===== config.mk =====
export PLATFORM = asap7
export DESIGN_NAME = coherence_dir_arbiter
export DESIGN_NICKNAME = d
export VERILOG_FILES = /design/src/rtl/coherence_dir_arbiter.sv
export SDC_FILE = /design/constraint.sdc
export NUM_CORES = 1
export LEC_CHECK = 0
export BUFFER_PORTS_ARGS = -buffer_cell BUFx2_ASAP7_75t_R
export CORE_MARGIN = 1
export CORE_UTILIZATION = 50
export CORNER = BC
export CTS_CLUSTER_DIAMETER = 50
export DETAILED_ROUTE_END_ITERATION = 7
export PLACE_DENSITY = 0.75
export REMOVE_ABC_BUFFERS = 1
export SLEW_MARGIN = 40
export SYNTH_ARGS = -nofsm -noshare
export SYNTH_HDL_FRONTEND = slang
export SYNTH_SLANG_ARGS = --single-unit

===== constraint.sdc =====
# times in ps, capacitances in fF
create_clock -name clock -period 186 [get_ports clock]
set_clock_uncertainty 5 [all_clocks]
set_input_delay 46.5 -clock clock [delete_from_list [all_inputs] [get_ports clock]]
set_output_delay 46.5 -clock clock [all_outputs]
set_load 5 [all_outputs]

===== src/rtl/coherence_dir_arbiter.sv =====
// coherence_dir_arbiter
// Serialises read-miss / write-miss / write-back requests from two cache nodes
// onto a single MSI directory. It sends one-cycle message pulses to the directory,
// forwards the directory's fetch/invalidate messages to the remote node, collects
// the acknowledgements and pulses done to the requester.
// Build option: STRICT_PRIORITY_EN -- node 0 wins every simultaneous request
// (no round-robin, so node 1 can starve).
module coherence_dir_arbiter #(
  parameter int ADDR_W      = 4,
  parameter int ACK_TIMEOUT = 15
) (
  input  logic              clock,
  input  logic              resetn,
  input  logic [1:0]        req,
  input  logic [1:0]        reqType0,
  input  logic [1:0]        reqType1,
  input  logic [ADDR_W-1:0] reqAddr0,
  input  logic [ADDR_W-1:0] reqAddr1,
  output logic [1:0]        grant,
  output logic [1:0]        done,
  output logic              dirReadMiss,
  output logic              dirWriteMiss,
  output logic              dirWriteBack,
  output logic              dirRequester,
  output logic [ADDR_W-1:0] dirAddr,
  input  logic              dirFetch,
  input  logic              dirInvalidate,
  input  logic              dirDataValueReply,
  input  logic [1:0]        sharers,
  output logic [1:0]        fetchOut,
  output logic [1:0]        invalidateOut,
  input  logic [1:0]        nodeAck,
  output logic              busy,
  output logic              timeoutErr,
  output logic [2:0]        currentState
);

  typedef enum logic [2:0] {
    S_IDLE     = 3'b000,
    S_ISSUE    = 3'b001,
    S_WAIT_DIR = 3'b010,
    S_WAIT_ACK = 3'b011,
    S_COMPLETE = 3'b100
  } state_t;

  localparam logic [1:0] MSG_READ_MISS  = 2'b01;
  localparam logic [1:0] MSG_WRITE_MISS = 2'b10;
  localparam logic [1:0] MSG_WRITE_BACK = 2'b11;
  localparam logic [7:0] TMO_LIMIT      = 8'(ACK_TIMEOUT);

  state_t            state;
  logic              owner;
  logic [1:0]        req_type;
  logic [1:0]        pending;
  logic              reply_seen;
  logic [7:0]        tmo_cnt;
`ifndef STRICT_PRIORITY_EN
  logic              last_grant;
`endif

  logic              win_id;
  logic [1:0]        win_type;
  logic [ADDR_W-1:0] win_addr;
  logic [1:0]        owner_oh;
  logic [1:0]        remote_oh;
  logic [1:0]        inv_pend;
  logic [1:0]        ack_left;
  logic              reply_next;
  logic              tmo_hit;

  // Winner selection for a new transaction and the request fields it carries
  always_comb begin
    win_id = 1'b0;
`ifdef STRICT_PRIORITY_EN
    win_id = ~req[0];
`else
    if (req == 2'b11) win_id = ~last_grant;
    else              win_id = req[1] & ~req[0];
`endif
    win_type = win_id ? reqType1 : reqType0;
    win_addr = win_id ? reqAddr1 : reqAddr0;
  end

  // Decodes of the current owner, forward targets and timeout condition
  always_comb begin
    owner_oh     = owner ? 2'b10 : 2'b01;
    remote_oh    = ~owner_oh;
    inv_pend     = sharers & remote_oh;
    ack_left     = pending & ~nodeAck;
    reply_next   = reply_seen | dirDataValueReply;
    tmo_hit      = (tmo_cnt + 8'd1) == TMO_LIMIT;
    currentState = state;
  end

  // Transaction FSM with registered outputs
  always_ff @(posedge clock or negedge resetn) begin
    if (!resetn) begin
      state         <= S_IDLE;
      owner         <= 1'b0;
      req_type      <= '0;
      pending       <= '0;
      reply_seen    <= 1'b0;
      tmo_cnt       <= '0;
`ifndef STRICT_PRIORITY_EN
      last_grant    <= 1'b1;
`endif
      grant         <= '0;
      done          <= '0;
      dirReadMiss   <= 1'b0;
      dirWriteMiss  <= 1'b0;
      dirWriteBack  <= 1'b0;
      dirRequester  <= 1'b0;
      dirAddr       <= '0;
      fetchOut      <= '0;
      invalidateOut <= '0;
      busy          <= 1'b0;
      timeoutErr    <= 1'b0;
    end else begin
      dirReadMiss  <= 1'b0;
      dirWriteMiss <= 1'b0;
      dirWriteBack <= 1'b0;
      done         <= '0;
      case (state)
        S_IDLE: begin
          if (req != '0) begin
            owner        <= win_id;
            req_type     <= win_type;
            grant        <= win_id ? 2'b10 : 2'b01;
            dirRequester <= win_id;
            dirAddr      <= win_addr;
            // The message pulse is launched here so it is high exactly during ISSUE
            dirReadMiss  <= (win_type == MSG_READ_MISS);
            dirWriteMiss <= (win_type == MSG_WRITE_MISS);
            dirWriteBack <= (win_type == MSG_WRITE_BACK);
            busy         <= 1'b1;
            state        <= S_ISSUE;
          end
        end

        S_ISSUE: begin
          tmo_cnt    <= '0;
          reply_seen <= 1'b0;
          if (req_type == MSG_READ_MISS || req_type == MSG_WRITE_MISS) begin
            state <= S_WAIT_DIR;
          end else begin
            done  <= owner_oh;
            state <= S_COMPLETE;
          end
        end

        S_WAIT_DIR: begin
          if (tmo_hit) begin
            timeoutErr    <= 1'b1;
            pending       <= '0;
            fetchOut      <= '0;
            invalidateOut <= '0;
            done          <= owner_oh;
            state         <= S_COMPLETE;
          end else if (dirFetch) begin
            pending    <= remote_oh;
            fetchOut   <= remote_oh;
            reply_seen <= dirDataValueReply;
            tmo_cnt    <= '0;
            state      <= S_WAIT_ACK;
          end else if (dirInvalidate && inv_pend != '0) begin
            pending       <= inv_pend;
            invalidateOut <= inv_pend;
            reply_seen    <= dirDataValueReply;
            tmo_cnt       <= '0;
            state         <= S_WAIT_ACK;
          end else if (dirDataValueReply) begin
            // Also covers an invalidate with no remote sharer arriving with the reply
            done  <= owner_oh;
            state <= S_COMPLETE;
          end else begin
            tmo_cnt <= tmo_cnt + 8'd1;
          end
        end

        S_WAIT_ACK: begin
          if (tmo_hit) begin
            timeoutErr    <= 1'b1;
            pending       <= '0;
            fetchOut      <= '0;
            invalidateOut <= '0;
            done          <= owner_oh;
            state         <= S_COMPLETE;
          end else begin
            pending       <= ack_left;
            fetchOut      <= fetchOut & ~nodeAck;
            invalidateOut <= invalidateOut & ~nodeAck;
            if (ack_left == '0) begin
              tmo_cnt <= '0;
              if (reply_next) begin
                done  <= owner_oh;
                state <= S_COMPLETE;
              end else begin
                reply_seen <= 1'b0;
                state      <= S_WAIT_DIR;
              end
            end else begin
              reply_seen <= reply_next;
              tmo_cnt    <= tmo_cnt + 8'd1;
            end
          end
        end

        S_COMPLETE: begin
`ifndef STRICT_PRIORITY_EN
          last_grant   <= owner;
`endif
          grant        <= '0;
          dirRequester <= 1'b0;
          dirAddr      <= '0;
          busy         <= 1'b0;
          state        <= S_IDLE;
        end

        default: state <= S_IDLE;
      endcase
    end
  end

endmodule

==> impl_metrics.py <==
metrics = {
    "critical_path": {
        "startpoint": "owner",
        "r2r_start": "owner",
        "worstPathArrival_ps": 224,
        "cp_num_buf_inv": 0,
        "cp_common_cell": "AO21x2",
        "path_class": "register to register",
        "crit_path_max_fanout": 7,
        "rr_worst_depth": 6,
        "path_cells": "AND2x2 > AO21x2 > AO21x2 > AOI21x1 > AND4x1 > AO21x1",
        "r2r_setup_slack_ps": -16,
        "path_delay_family": "compound AO/OA/AOI/OAI gates",
        "slowest_delay_ps": 53,
        "required_ps": 207,
        "crit_path_top_delay_cell": "DFFASRHQNx1",
        "end_kind": "register",
        "timing.rr.end": "tmo_cnt[1]",
        "startpoint_type": "register",
    },
    "timing": {
        "setup_viol": 18,
        "layout_min_cycle_time_ps": 202,
        "hold_viol": 0,
        "slew_violations": 0,
        "fmax_mhz": 4940,
        "relSlewSlack": 0.811,
        "hold_ws_ps": 3.53,
        "worst_slack_ps": -16.3,
        "tightest_slew_ps": 60.6,
        "finalCritPeriodShare": 1.09,
        "rsz0062_at_grt": "true",
    },
    "die": {
        "dieArea_um2": 97.4,
        "die_width_um": 9.87,
        "rows": 28,
        "num_io_pins": 44,
        "initial_utilization": 0.523,
        "die_y_um": 9.87,
        "coreArea_um2": 59.2,
    },
    "synthesis": {
        "async_reset_ff_frac": 1.00,
        "synthFlopType": "DFFASRHQNx1",
        "yosysMostFrequentCell": "DFFASRHQNx1",
        "synth_cell_types": 38,
        "synth-seq-area-share": 0.428,
        "synth.avg_cell_area_um2": 0.141,
        "yosysTopAreaCellShare": 0.428,
        "synthTopCellsByCount": "DFFASRHQNx1, INVx1, AO21x1",
        "netlist_area_um2": 31.0,
        "synth-seq-cells": 35,
        "yosys.area.top_type": "DFFASRHQNx1",
        "synth_area_leaders": "DFFASRHQNx1, AO21x1, OAI21x1, INVx1, OAI22x1",
        "synth_cells": 219,
        "yosys_warnings": 1,
    },
    "drt": {
        "drt_first_pass_iters": 3,
        "drt_iter0_drc": 36,
        "ant_nets": 0,
        "wire_per_inst_um": 1.57,
        "dr_total_vias": 2498,
        "post-route-drc-count": 0,
        "post_drt_via_cell_ratio": 6.08,
        "totalWireLength_um": 644,
    },
    "global_routing": {
        "grt_pass1_vias": 2405,
        "grt_pass1_wl_mm": 1.04,
        "grt_use_total": 0.0831,
        "grt_max_degree": 17,
        "grt_overflow": 0,
    },
    "power": {
        "p_per_area_nw_per_um2": 41200,
        "leakage_nw": 24.3,
        "ir_drop_uv": 10100,
    },
    "clocking": {
        "cts.reportedPaths.clkPinSlew_ps": 27,
        "cts_inserted_buffers": 5,
        "clk_path_buf_depth": 2,
        "cts_tree": "done",
        "clkLatencyLatePin_ps": 40,
        "cts_max_level": 2,
        "cts_sinks": 35,
        "cts_root_buf": "BUFx2",
    },
    "place": {
        "dp_cells": 389,
        "place_congestion": 0.541,
        "hpwl_um": 514,
        "numPortBuffers": 43,
        "detailed_place.area_um2": 40.3,
    },
    "cells_and_area": {
        "stdcell_area_um2": 43.1,
        "areaGrowthSynthToFinish_pct": 39.2,
        "drive_gt1_frac": 0.462,
        "antenna_cells": 0,
        "final_nets": 377,
        "final_cells": 411,
    },
    "outcome": {
        "status": "complete, but fails checks",
        "failed_checks": "negative setup slack",
    },
    "job": {
        "maxCapViolCount": 0,
    },
    "hold_path": {
        "hp-class": "input port to asynchronous set/reset pin",
    },
}
==> per-layer routing <==
metal	global-route usage	routed length [µm]
M5	0.0396	42
M6	0	0
M7	0	0
M4	0.0256	62
M2	0.172	216
M3	0.169	323
==> kinds of logic (layout without fill, tap and decap cells) <==
logic type	Yosys count	in the layout	synth area share
and+or+nand+nor	71	72	0.229
xor gates and xnor gates	1	1	0.00518
DFF	35	35	0.428
other	1	35	0.00141
buffers and inverters	42	143	0.0800
AOI/OAI and AO/OA	69	69	0.256
==> how the worst max path moves through the flow <==
stage	slack (ps)	cells after the start	endpoint
floorplan	-62	6	currentState[0]
global placement	-20	8	tmo_cnt[2]
detailed placement	-20	7	currentState[0]
CTS	-14	6	currentState[0]
global route	-20	6	tmo_cnt[1]
finish	-16	6	tmo_cnt[1]
==> layout by cell type (no fill, tap or decap), drive strengths merged <==
cell       instances
AND5               1
OAI22              8
AND4               7
TIEHI             35
NAND3              2
AND3               7
AO211              1
OAI21             15
AOI22              1
AOI21              6
OR5                1
XNOR2              1
NOR2               9
INV               36
OR2                4
AO21              21
OR4                3
AOI211             1
AO221              2
OA31               1
BUF              107
AO33               1
AND2              14
OA21              10
NAND2             15
OA211              2
OR3                9
DFFASRHQN         35
==> worst reg2reg max path, delay by kind of cell, from the launching register on <==
kind	cells	stage delay (ps)
compound gates	4	83
simple gates	2	49
flops	1	53
==> sequential cells by signal, summed over array words and instances (netlist names) <==
| name | flops |
|---|---|
| dirAddr | 4 |
| done | 2 |
| dirWriteBack | 1 |
| timeoutErr | 1 |
| last_grant | 1 |
| reply_seen | 1 |
| tmo_cnt | 8 |
| pending | 2 |
| grant | 2 |
| busy | 1 |
| dirReadMiss | 1 |
| req_type | 2 |
| fetchOut | 2 |
| dirWriteMiss | 1 |
| invalidateOut | 2 |
| owner | 1 |
| currentState | 3 |
==> metrics by stage <==
stage	setup TNS (ps)	setup slack (ps)	power (mW)	utilization
CTS	-143	-14.1	1.75	0.719
finish	-147	-16.3	1.78	0.728
global route	-226	-20.5	1.83	0.728
floorplan	-601	-62.0	1.16	-
detailed placement	-234	-20.3	1.48	0.681
global placement	-221	-19.6	1.47	0.681
==> report_power, final <==
group	leakage, nW	switching (mW)	internal, mW
clock	0.576	0.106	0.0804
sequential	3.78	0.0856	0.370
combinational	19.9	0.569	0.566
==> area by class of cell <==
| class | count | area, µm² |
|---|---|---|
| Clock buffer | 6 | 0.598 |
| Clock inverter | 2 | 0.175 |
| Fill cell | 317 | 16.1 |
| Inverter | 34 | 1.59 |
| Multi-Input combinational cell | 142 | 15.5 |
| Sequential cell | 35 | 13.3 |
| Tap cell | 56 | 1.63 |
| Tie cell | 35 | 1.53 |
| Timing Repair Buffer | 101 | 8.78 |
==> timing repair <==
action                                  CTS  global route
setup buffers                             9             4
endpoints found under the hold margin     0             0
endpoints found under the setup margin   22            24
hold buffers                              0             0
gates cloned                              1             0
resized for setup                        23             4
pin swaps                                15            17
Note: power is estimated with default switching activity, not from simulation.
